## config.mk

```make
export PLATFORM = asap7
export DESIGN_NAME = cpu_run_ctrl_flat
export DESIGN_NICKNAME = d
export VERILOG_FILES = /design/src/rtl/cpu_run_ctrl_if.sv /design/src/rtl/cpu_run_ctrl.sv /design/src/flat_wrapper.sv
export SDC_FILE = /design/constraint.sdc
export NUM_CORES = 1
export LEC_CHECK = 0
export BUFFER_PORTS_ARGS = -buffer_cell BUFx2_ASAP7_75t_R
export CELL_PAD_IN_SITES_DETAIL_PLACEMENT = 1
export CELL_PAD_IN_SITES_GLOBAL_PLACEMENT = 1
export CORE_MARGIN = 2
export CORE_UTILIZATION = 43
export CORNER = BC
export CTS_CLUSTER_DIAMETER = 10
export DETAILED_ROUTE_END_ITERATION = 8
export PLACE_DENSITY_LB_ADDON = 0.1
export SLEW_MARGIN = 5
export SYNTH_ARGS = -nofsm -noshare
export SYNTH_HDL_FRONTEND = slang
export SYNTH_SLANG_ARGS = --single-unit
export TNS_END_PERCENT = 50
```

## constraint.sdc

```tcl
# times in ps, capacitances in fF
create_clock -name clk -period 340 [get_ports clk]
set_clock_uncertainty 5 [all_clocks]
set_input_delay 0 -clock clk [delete_from_list [all_inputs] [get_ports clk]]
set_output_delay 0 -clock clk [all_outputs]
set_load 5 [all_outputs]
```

## src/rtl/cpu_run_ctrl_if.sv

```systemverilog
`default_nettype none
// ============================================================================
// Module   : cpu_run_ctrl_if
// Brief    : Control, status and breakpoint bundle between a debug host and
//            the run controller.
// Revision : 1.0 - initial release
// ============================================================================
interface cpu_run_ctrl_if #(
    parameter int PC_WIDTH  = 10,
    parameter int CNT_WIDTH = 16,
    parameter int NUM_BP    = 2
);
    logic [1:0]                 mode_i;
    logic                       start_i;
    logic                       stop_i;
    logic                       step_i;
    logic [CNT_WIDTH-1:0]       run_len_i;
    logic [NUM_BP*PC_WIDTH-1:0] bp_addr_i;
    logic [NUM_BP-1:0]          bp_en_i;
    logic [PC_WIDTH-1:0]        pc_i;
    logic                       cpu_en_o;
    logic                       busy_o;
    logic                       done_o;
    logic [1:0]                 halt_cause_o;
    logic [NUM_BP-1:0]          bp_hit_o;
    logic [CNT_WIDTH-1:0]       cycle_cnt_o;

    modport master (
        output mode_i, start_i, stop_i, step_i, run_len_i, bp_addr_i, bp_en_i, pc_i,
        input  cpu_en_o, busy_o, done_o, halt_cause_o, bp_hit_o, cycle_cnt_o
    );

    modport slave (
        input  mode_i, start_i, stop_i, step_i, run_len_i, bp_addr_i, bp_en_i, pc_i,
        output cpu_en_o, busy_o, done_o, halt_cause_o, bp_hit_o, cycle_cnt_o
    );
endinterface
`default_nettype wire

```

## src/rtl/cpu_run_ctrl.sv

```systemverilog
`default_nettype none
// ============================================================================
// Module   : cpu_run_ctrl
// Brief    : Run/debug controller gating a single-cycle CPU via clock-enable:
//            free run, run-N, single-step and run-to-breakpoint sessions.
// Revision : 1.0 - initial release
// ============================================================================
module cpu_run_ctrl #(
    parameter int PC_WIDTH  = 10,
    parameter int CNT_WIDTH = 16,
    parameter int NUM_BP    = 2
) (
    input  wire logic         clk,
    input  wire logic         reset,
    cpu_run_ctrl_if.slave     bus
);

    typedef enum logic [2:0] {
        ST_IDLE  = 3'd0,
        ST_RUN   = 3'd1,
        ST_PAUSE = 3'd2,
        ST_STEP  = 3'd3,
        ST_HALT  = 3'd4
    } state_t;

    localparam logic [1:0] MODE_RUNN   = 2'b01;
    localparam logic [1:0] MODE_STEP   = 2'b10;
    localparam logic [1:0] MODE_BP     = 2'b11;

    localparam logic [1:0] CAUSE_NONE  = 2'b00;
    localparam logic [1:0] CAUSE_COUNT = 2'b01;
    localparam logic [1:0] CAUSE_BP    = 2'b10;
    localparam logic [1:0] CAUSE_STOP  = 2'b11;

    localparam logic [CNT_WIDTH-1:0] CNT_ZERO = '0;
    localparam logic [CNT_WIDTH-1:0] CNT_ONE  = {{(CNT_WIDTH-1){1'b0}}, 1'b1};
    localparam logic [CNT_WIDTH-1:0] CNT_MAX  = '1;

    state_t               state_q, state_d;
    logic [1:0]           mode_q, mode_d;
    logic [CNT_WIDTH-1:0] run_len_q, run_len_d;
    logic [CNT_WIDTH-1:0] cycle_cnt_q, cycle_cnt_d;
    logic [1:0]           halt_cause_q, halt_cause_d;
    logic [NUM_BP-1:0]    bp_hit_q, bp_hit_d;
    logic                 done_q, done_d;

    logic [NUM_BP-1:0]    bp_match;
    logic                 bp_any;
    logic                 cnt_hit;
    logic                 halt_now;
    logic                 cpu_en;

    // Comparators are qualified by the latched mode so stale bp_en settings
    // cannot halt a session that is not a breakpoint session.
    for (genvar gi = 0; gi < NUM_BP; gi++) begin : g_bp_cmp
        assign bp_match[gi] = (mode_q == MODE_BP) && bus.bp_en_i[gi] &&
                              (bus.pc_i == bus.bp_addr_i[gi*PC_WIDTH +: PC_WIDTH]);
    end

    assign bp_any   = |bp_match;
    assign cnt_hit  = (mode_q == MODE_RUNN) && (cycle_cnt_q == run_len_q);
    assign halt_now = bus.stop_i || bp_any || cnt_hit;

    always_comb begin
        state_d      = state_q;
        mode_d       = mode_q;
        run_len_d    = run_len_q;
        cycle_cnt_d  = cycle_cnt_q;
        halt_cause_d = halt_cause_q;
        bp_hit_d     = bp_hit_q;
        cpu_en       = 1'b0;

        case (state_q)
            ST_IDLE, ST_HALT: begin
                if (bus.start_i) begin
                    mode_d       = bus.mode_i;
                    run_len_d    = bus.run_len_i;
                    cycle_cnt_d  = CNT_ZERO;
                    halt_cause_d = CAUSE_NONE;
                    bp_hit_d     = '0;
                    state_d      = (bus.mode_i == MODE_STEP) ? ST_PAUSE : ST_RUN;
                end
            end
            ST_RUN: begin
                if (halt_now) begin
                    state_d = ST_HALT;
                    if (bus.stop_i) begin
                        halt_cause_d = CAUSE_STOP;
                    end else if (bp_any) begin
                        halt_cause_d = CAUSE_BP;
                        bp_hit_d     = bp_match;
                    end else begin
                        halt_cause_d = CAUSE_COUNT;
                    end
                end else begin
                    cpu_en = 1'b1;
                end
            end
            ST_PAUSE: begin
                if (bus.stop_i) begin
                    state_d      = ST_HALT;
                    halt_cause_d = CAUSE_STOP;
                end else if (bus.step_i) begin
                    state_d = ST_STEP;
                end
            end
            ST_STEP: begin
                cpu_en  = 1'b1;
                state_d = ST_PAUSE;
            end
            default: begin
                state_d = ST_IDLE;
            end
        endcase

        // Counter only advances in RUN/STEP, so it never collides with the
        // clear performed on start in IDLE/HALT.
        if (cpu_en && (cycle_cnt_q != CNT_MAX)) begin
            cycle_cnt_d = cycle_cnt_q + CNT_ONE;
        end

        done_d = (state_d == ST_HALT) && (state_q != ST_HALT);
    end

    always_ff @(posedge clk or negedge reset) begin
        if (!reset) begin
            state_q      <= ST_IDLE;
            mode_q       <= 2'b00;
            run_len_q    <= CNT_ZERO;
            cycle_cnt_q  <= CNT_ZERO;
            halt_cause_q <= CAUSE_NONE;
            bp_hit_q     <= '0;
            done_q       <= 1'b0;
        end else begin
            state_q      <= state_d;
            mode_q       <= mode_d;
            run_len_q    <= run_len_d;
            cycle_cnt_q  <= cycle_cnt_d;
            halt_cause_q <= halt_cause_d;
            bp_hit_q     <= bp_hit_d;
            done_q       <= done_d;
        end
    end

    assign bus.cpu_en_o     = cpu_en;
    assign bus.busy_o       = (state_q == ST_RUN) || (state_q == ST_PAUSE) ||
                              (state_q == ST_STEP);
    assign bus.done_o       = done_q;
    assign bus.halt_cause_o = halt_cause_q;
    assign bus.bp_hit_o     = bp_hit_q;
    assign bus.cycle_cnt_o  = cycle_cnt_q;

endmodule
`default_nettype wire

```

## src/flat_wrapper.sv

```systemverilog
// flat-port wrapper written by rule: the top's interface ports become plain ports
module cpu_run_ctrl_flat 
#(
    parameter int PC_WIDTH  = 10,
    parameter int CNT_WIDTH = 16,
    parameter int NUM_BP    = 2
)
  (clk, reset, bus_mode_i, bus_start_i, bus_stop_i, bus_step_i, bus_run_len_i, bus_bp_addr_i, bus_bp_en_i, bus_pc_i, bus_cpu_en_o, bus_busy_o, bus_done_o, bus_halt_cause_o, bus_bp_hit_o, bus_cycle_cnt_o);
  cpu_run_ctrl_if #(.PC_WIDTH(PC_WIDTH), .CNT_WIDTH(CNT_WIDTH), .NUM_BP(NUM_BP)) bus_i ();
  input  wire logic clk;
  input  wire logic reset;
  input wire logic [$bits(bus_i.mode_i)-1:0] bus_mode_i;
  input wire logic [$bits(bus_i.start_i)-1:0] bus_start_i;
  input wire logic [$bits(bus_i.stop_i)-1:0] bus_stop_i;
  input wire logic [$bits(bus_i.step_i)-1:0] bus_step_i;
  input wire logic [$bits(bus_i.run_len_i)-1:0] bus_run_len_i;
  input wire logic [$bits(bus_i.bp_addr_i)-1:0] bus_bp_addr_i;
  input wire logic [$bits(bus_i.bp_en_i)-1:0] bus_bp_en_i;
  input wire logic [$bits(bus_i.pc_i)-1:0] bus_pc_i;
  output wire logic [$bits(bus_i.cpu_en_o)-1:0] bus_cpu_en_o;
  output wire logic [$bits(bus_i.busy_o)-1:0] bus_busy_o;
  output wire logic [$bits(bus_i.done_o)-1:0] bus_done_o;
  output wire logic [$bits(bus_i.halt_cause_o)-1:0] bus_halt_cause_o;
  output wire logic [$bits(bus_i.bp_hit_o)-1:0] bus_bp_hit_o;
  output wire logic [$bits(bus_i.cycle_cnt_o)-1:0] bus_cycle_cnt_o;
  assign bus_i.mode_i = bus_mode_i;
  assign bus_i.start_i = bus_start_i;
  assign bus_i.stop_i = bus_stop_i;
  assign bus_i.step_i = bus_step_i;
  assign bus_i.run_len_i = bus_run_len_i;
  assign bus_i.bp_addr_i = bus_bp_addr_i;
  assign bus_i.bp_en_i = bus_bp_en_i;
  assign bus_i.pc_i = bus_pc_i;
  assign bus_cpu_en_o = bus_i.cpu_en_o;
  assign bus_busy_o = bus_i.busy_o;
  assign bus_done_o = bus_i.done_o;
  assign bus_halt_cause_o = bus_i.halt_cause_o;
  assign bus_bp_hit_o = bus_i.bp_hit_o;
  assign bus_cycle_cnt_o = bus_i.cycle_cnt_o;
  cpu_run_ctrl #(.PC_WIDTH(PC_WIDTH), .CNT_WIDTH(CNT_WIDTH), .NUM_BP(NUM_BP)) u_core (.clk(clk), .reset(reset), .bus(bus_i));
endmodule
```

== Yosys cells after proc, flatten, opt, wreduce, memory -nomap -nowiden ==
Index checks and enable logic that the tools add are counted.
Widths: inputs -> output; s select.

* Memory bits (writable): 0
* Logic and storage cells: 69
* Memory bits (read-only): 0
* Output and inout bits: 23
* Bits of input ports: 55
* Latch bits: 0
* Register bits after elaboration: 42
* Memories: 0

* $mul: 0
* Reductions and logical operators: 22
* Bitwise logic cells: 0
* $add $sub $neg: 1
* Mux-type cells: 21
* Shifts and indexed selects: 0
* Div/mod/pow operators: 0
* Eq/ne operators: 18
* Magnitude comparators: 0

{| class="wikitable"
|+ Operators with widths
! kind !! number
|-
| $mux 16 || 3
|-
| $eq 10x10->1 || 2
|-
| $mux 2 || 9
|-
| $add 16x1->16 const B || 1
|-
| $eq 16x16->1 || 1
|-
| $ne 16x16->1 const B || 1
|-
| $mux 3 || 4
|-
| $pmux 3 s4 || 1
|-
| $logic_and 1x1->1 || 7
|-
| $eq 3x2->1 const B || 2
|-
| $eq 3x3->1 const B || 2
|-
| $ne 2x2->1 const B || 3
|-
| $pmux 2 s3 || 1
|-
| $reduce_bool 2->1 || 3
|-
| $reduce_and 5->1 || 1
|-
| $eq 2x2->1 const B || 2
|-
| $logic_or 1x1->1 || 4
|-
| $ne 2x1->1 const B || 2
|-
| $pmux 2 s2 || 1
|-
| $reduce_and 2->1 || 2
|-
| $reduce_and 4->1 || 1
|-
| $reduce_or 2->1 || 2
|-
| $eq 3x1->1 const B || 1
|-
| $logic_not 3->1 || 1
|-
| other kinds (5) || 5
|}

== Logic depth before layout (Yosys ltp) ==
* Word-level depth: 11
* Mapped depth: 9
* Gate-level depth less buffers: 8

== Least setup slack after synthesis ==
OpenSTA, ideal clock, no wires.

* Kind: register to register
* Start: register u_core.cycle_cnt_q[0], in the netlist u_core.bus.cycle_cnt_o[0]
* End: register u_core.cycle_cnt_q[4], in the netlist u_core.bus.cycle_cnt_o[4]
* Path slack: 70.6 ps
* Stages on the path, launching flop included: 9
* Path buffers: 1
* Data required time: 329.5 ps
* Library setup time: 5.5 ps
* Period minus slack after synthesis: 269.4 ps
* Arrival: 259.0 ps
* Cells stage by stage: DFFASRHQNx1 > OR4x2 > OR2x6 > OR3x2 > OR3x1 > OR3x2 > BUFx6f > OA211x2 > AO21x2

* Longest elaborated chain between the ends: 8
* Elaborated cells between the ends (all ways): 12
* Those cells by class: add/sub (1); eq/ne (2); mux (3); reduce/logical (6)

{| class="wikitable"
|+ Ends and longest elaborated chain
! what !! line !! RTL
|-
| start, declared || cpu_run_ctrl.sv:42 || <nowiki>logic [CNT_WIDTH-1:0] cycle_cnt_q, cycle_cnt_d;</nowiki>
|-
| start signal, assigned || cpu_run_ctrl.sv:138 || <nowiki>cycle_cnt_q <= cycle_cnt_d;</nowiki>
|-
| $eq 16x16->1 || cpu_run_ctrl.sv:61 || <nowiki>assign cnt_hit = (mode_q == MODE_RUNN) && (cycle_cnt_q == run_len_q);</nowiki>
|-
| $logic_and 1x1->1 || cpu_run_ctrl.sv:61 ||
|-
| $logic_or 1x1->1 || cpu_run_ctrl.sv:62 || <nowiki>assign halt_now = bus.stop_i || bp_any || cnt_hit;</nowiki>
|-
| $mux 1 || cpu_run_ctrl.sv:85 || <nowiki>if (halt_now) begin</nowiki>
|-
| $pmux 1 s2 || cpu_run_ctrl.sv:73 || <nowiki>case (state_q)</nowiki>
|-
| $logic_and 1x1->1 || cpu_run_ctrl.sv:118 || <nowiki>if (cpu_en && (cycle_cnt_q != CNT_MAX)) begin</nowiki>
|-
| $reduce_bool 2->1 (no source line) || -- ||
|-
| $reduce_and 2->1 (no source line) || -- ||
|}

Several ways; a longest one is shown, not always the timed one.
A chain may end at the register's enable or synchronous reset.

== Worst setup path in the final report ==
Same ends and word-level chain as after synthesis.

==> results by group <==
Power and ir drop
  • Int Pwr: approximately 0.52 mW
  • Net switching power: 0.339 mW
  • Seq pwr share: 33.8%
  • Pleak: ~29 nW
  • PD cells: 15900 nW/µm²
  • Clock Power Share: 10.6%
  • Logic pwr share: 55.6%
  • Worst vdd ir: 0.00608 V
  • Net Sw Frac: between 30% and 40%

Routing
  • M4 wire length: just under 90 µm
  • M2 WL: about 370 µm
  • DRC: 0
  • Iteration-0 DRC Markers: 54
  • Final WL: between 1 and 1.5 mm
  • Wirelength per Cell: between 2 and 2.5 µm
  • DR pass1 iterations: 3
  • Via density: 6.11
  • Antenna-violating nets left: 0
  • Vias: 3286
  • Routed wl M3: around 540 µm

Synthesis
  • Post-synthesis sequential area ratio: roughly 40%
  • Synth cell types: 35
  • Post-synth ARST share: 100%
  • Syn Area/Cell: between 0.1 and 0.15 µm²
  • YS warnings: 1
  • Cells after Synth: between 200 and 300
  • Cell Area, Synth: 39.7 µm²
  • Top_reg_cell synth: DFFASRHQNx1
  • Synthesized flop and latch total: 42

Place
  • Placed instance count: about 460
  • Final HPWL DP: approximately 780 µm
  • Final GP Congestion: between 0.5 and 0.6
  • IO buf count: 77
  • Placed inst area: approximately 48 µm²
  • Pre-CTS setup slack: around 60 ps

Finish
  • Design Area, Final: 54.1 µm²
  • Area Overhead vs Synth: 36.5%
  • Diode count: 0
  • Fraction of layout cells with a size suffix above 1: about half
  • Post-route insts no fill: 538
  • Nets: ~530

Timing
  • Worst Max-Slew Pin Slew: ~140 ps
  • RSZ-0062 raised after global routing: no
  • Setup TNS: 0 ps
  • Final WS setup: between 50 and 60 ps
  • Max-slew violations: 0
  • Final Cycle Share: a little over four fifths
  • Achievable Freq: approximately 3500 MHz
  • Final hold violation count: 0
  • Max-slew headroom at the worst pin: 55.4%
  • Final setup fails: 0
  • Clock period minus worst slack: 288 ps

Worst setup path
  • Critical Path End: u_core.bus.cycle_cnt_o[4]
  • Critical Path Fanout Max: 12
  • Critical path origin: u_core.bus.cycle_cnt_o[0]
  • Critical Path Start Type: flop
  • RR Endpoint: u_core.bus.cycle_cnt_o[4]
  • CP endpoint kind: flop
  • CP Data Required Time: around 370 ps
  • Reg2reg start: u_core.bus.cycle_cnt_o[0]
  • Critical path class: reg -> reg
  • Reg2Reg Depth: 7
  • R2R setup slack: 52 ps
  • CP arrival: 320 ps

Floorplan
  • Area of the core: between 80 and 90 µm²
  • Die width: 13.6 µm
  • Cell row count: 34
  • Number of I/O pins: just under 80
  • Die ar.: 185 µm²
  • Starting density of the core: 45.5%
  • Die Y: approximately 14 µm

Global route
  • Gr ovfl total: 0
  • Largest net degree at the start of global routing: 43
  • All-Layer GR Usage: 7.42%
  • First-pass GRT wire length: about 1.7 mm
  • Vias in the first global route: between 3000 and 4000

Clock tree
  • Clock sink count: 42
  • H-tree depth: 2
  • Hold_buf cts: 70
  • TritonCTS Buffers: 5
  • Clock slew at reported path FFs: 30 ps
  • Root Driver: BUFx2
  • CTS tree: done
  • Clk buf depth: 2
  • # resized after CTS: 0
  • Clock Latency Late Sink: 41 ps
  • # Post-CTS Setup Buffers: 0

Flow run
  • Max-Cap Viols: 0

Worst hold path
  • Min-delay worst type: in -> async

Status
  • Status: finished clean
cell type report:
cell class | instances | area [µm²]
fillers | 725 | 33.1
multi-input cells | 196 | 21.5
flip-flops and latches | 42 | 15.9
repair buffers | 148 | 10.8
well taps | 68 | 1.98
tie cells | 42 | 1.84
inverters | 36 | 1.59
clock buffers | 6 | 0.539
logic make-up after synthesis:
kind of cell,synth area share (%)
and+or+nand+nor,24.0
AOI/OAI and AO/OA,17.2
buffers and inverters,5.66
DFF,40.1
xor gates and xnor gates,12.9
other,0.110
sequential cells by signal, summed over array words and instances (netlist names):
name and cells:
u_core.bus.cycle_cnt_o 16, u_core.run_len_q 16, u_core.state_q 3, u_core.bus.bp_hit_o 2
u_core.bus.halt_cause_o 2, u_core.mode_q 2, u_core.bus.done_o 1
synth_stat cells (2+ instances only):
cell          n  area, µm²
OR4x1         4      0.408
AOI21x1       3      0.350
AND3x1       15       1.31
NAND2x1       8      0.700
AO21x2        3      0.306
AND4x2        5      0.583
INVx1        35       1.53
XOR2x2       16       2.57
OR3x2         2      0.204
NOR2x1       35       3.06
OR3x4         2      0.262
OA21x2        6      0.612
AND2x2       12       1.05
AO221x1       6      0.875
BUFx2         7      0.510
AO32x1        3      0.350
XNOR2x2      16       2.57
AOI211x1      2      0.350
OA211x2       4      0.467
OR3x1         6      0.525
AND4x1        6      0.612
AO21x1       30       2.62
AOI22x1       2      0.292
DFFASRHQNx1  42       15.9
OR2x2         3      0.262
through the flow:
step           utilization (%)  power (mW)  hold slack [ps]
4_1_cts                   62.0       0.861            0.542
2_1_floorplan                -       0.639            -21.9
3_3_place_gp              55.6       0.703             9.77
3_5_place_dp              55.6       0.708             10.0
6_report                  62.0       0.861             2.23
5_1_grt                   62.0       0.894            0.395
power groups by stage:
stage          registers (mW)  clock network (mW)  logic (mW)
2_1_floorplan           0.288                   0       0.351
3_3_place_gp            0.295                   0       0.408
3_5_place_dp            0.296                   0       0.411
4_1_cts                 0.291              0.0929       0.477
5_1_grt                 0.295              0.0973       0.502
6_report                0.291              0.0911       0.479
cell usage in the layout (no fill, tap or decap), types with 6 or more instances in the layout:
master	instances
DFFASRHQNx1	42
INVx1	35
XNOR2x2	16
AND4x1	6
BUFx2	152
NOR2x1	35
OA21x2	6
AO221x1	6
AO21x1	30
AND3x1	15
XOR2x2	16
NAND2x1	8
TIEHIx1	42
AND2x2	12
OR3x1	6
worst min-delay path by stage:
| stage | from | end | slack, ps |
|---|---|---|---|
| after detailed placement | bus_run_len_i[6] | u_core.run_len_q[6] | 10 |
| after global routing | bus_run_len_i[2] | u_core.run_len_q[2] | 0.4 |
| after CTS | bus_run_len_i[13] | u_core.run_len_q[13] | 0.5 |
| after global placement | bus_run_len_i[5] | u_core.run_len_q[5] | 10 |
| final | reset | u_core.run_len_q[2] | 2 |
| after floorplan | reset | u_core.bus.bp_hit_o[0] | -22 |
layer usage:
metal | share of wire (%) | up-vias | GRT usage (%)
M1 | - | 1289 | -
M2 | 34 | 1768 | 14.3
M3 | 49 | 170 | 15.2
M4 | 8.0 | 59 | 2.59
M5 | 8.6 | 0 | 4.14
M6 | 0 | 0 | 0
M7 | 0 | - | 0
worst max-delay path, cell delays in order (launching register included):
cell and delay [ps]:
DFFASRHQNx1 59, OR4x2 46, OR2x6 26, OR3x2 29
OR3x1 24, OR3x2 37, OA211x2 35, AO21x2 18
(Power assumes the default switching activity.)
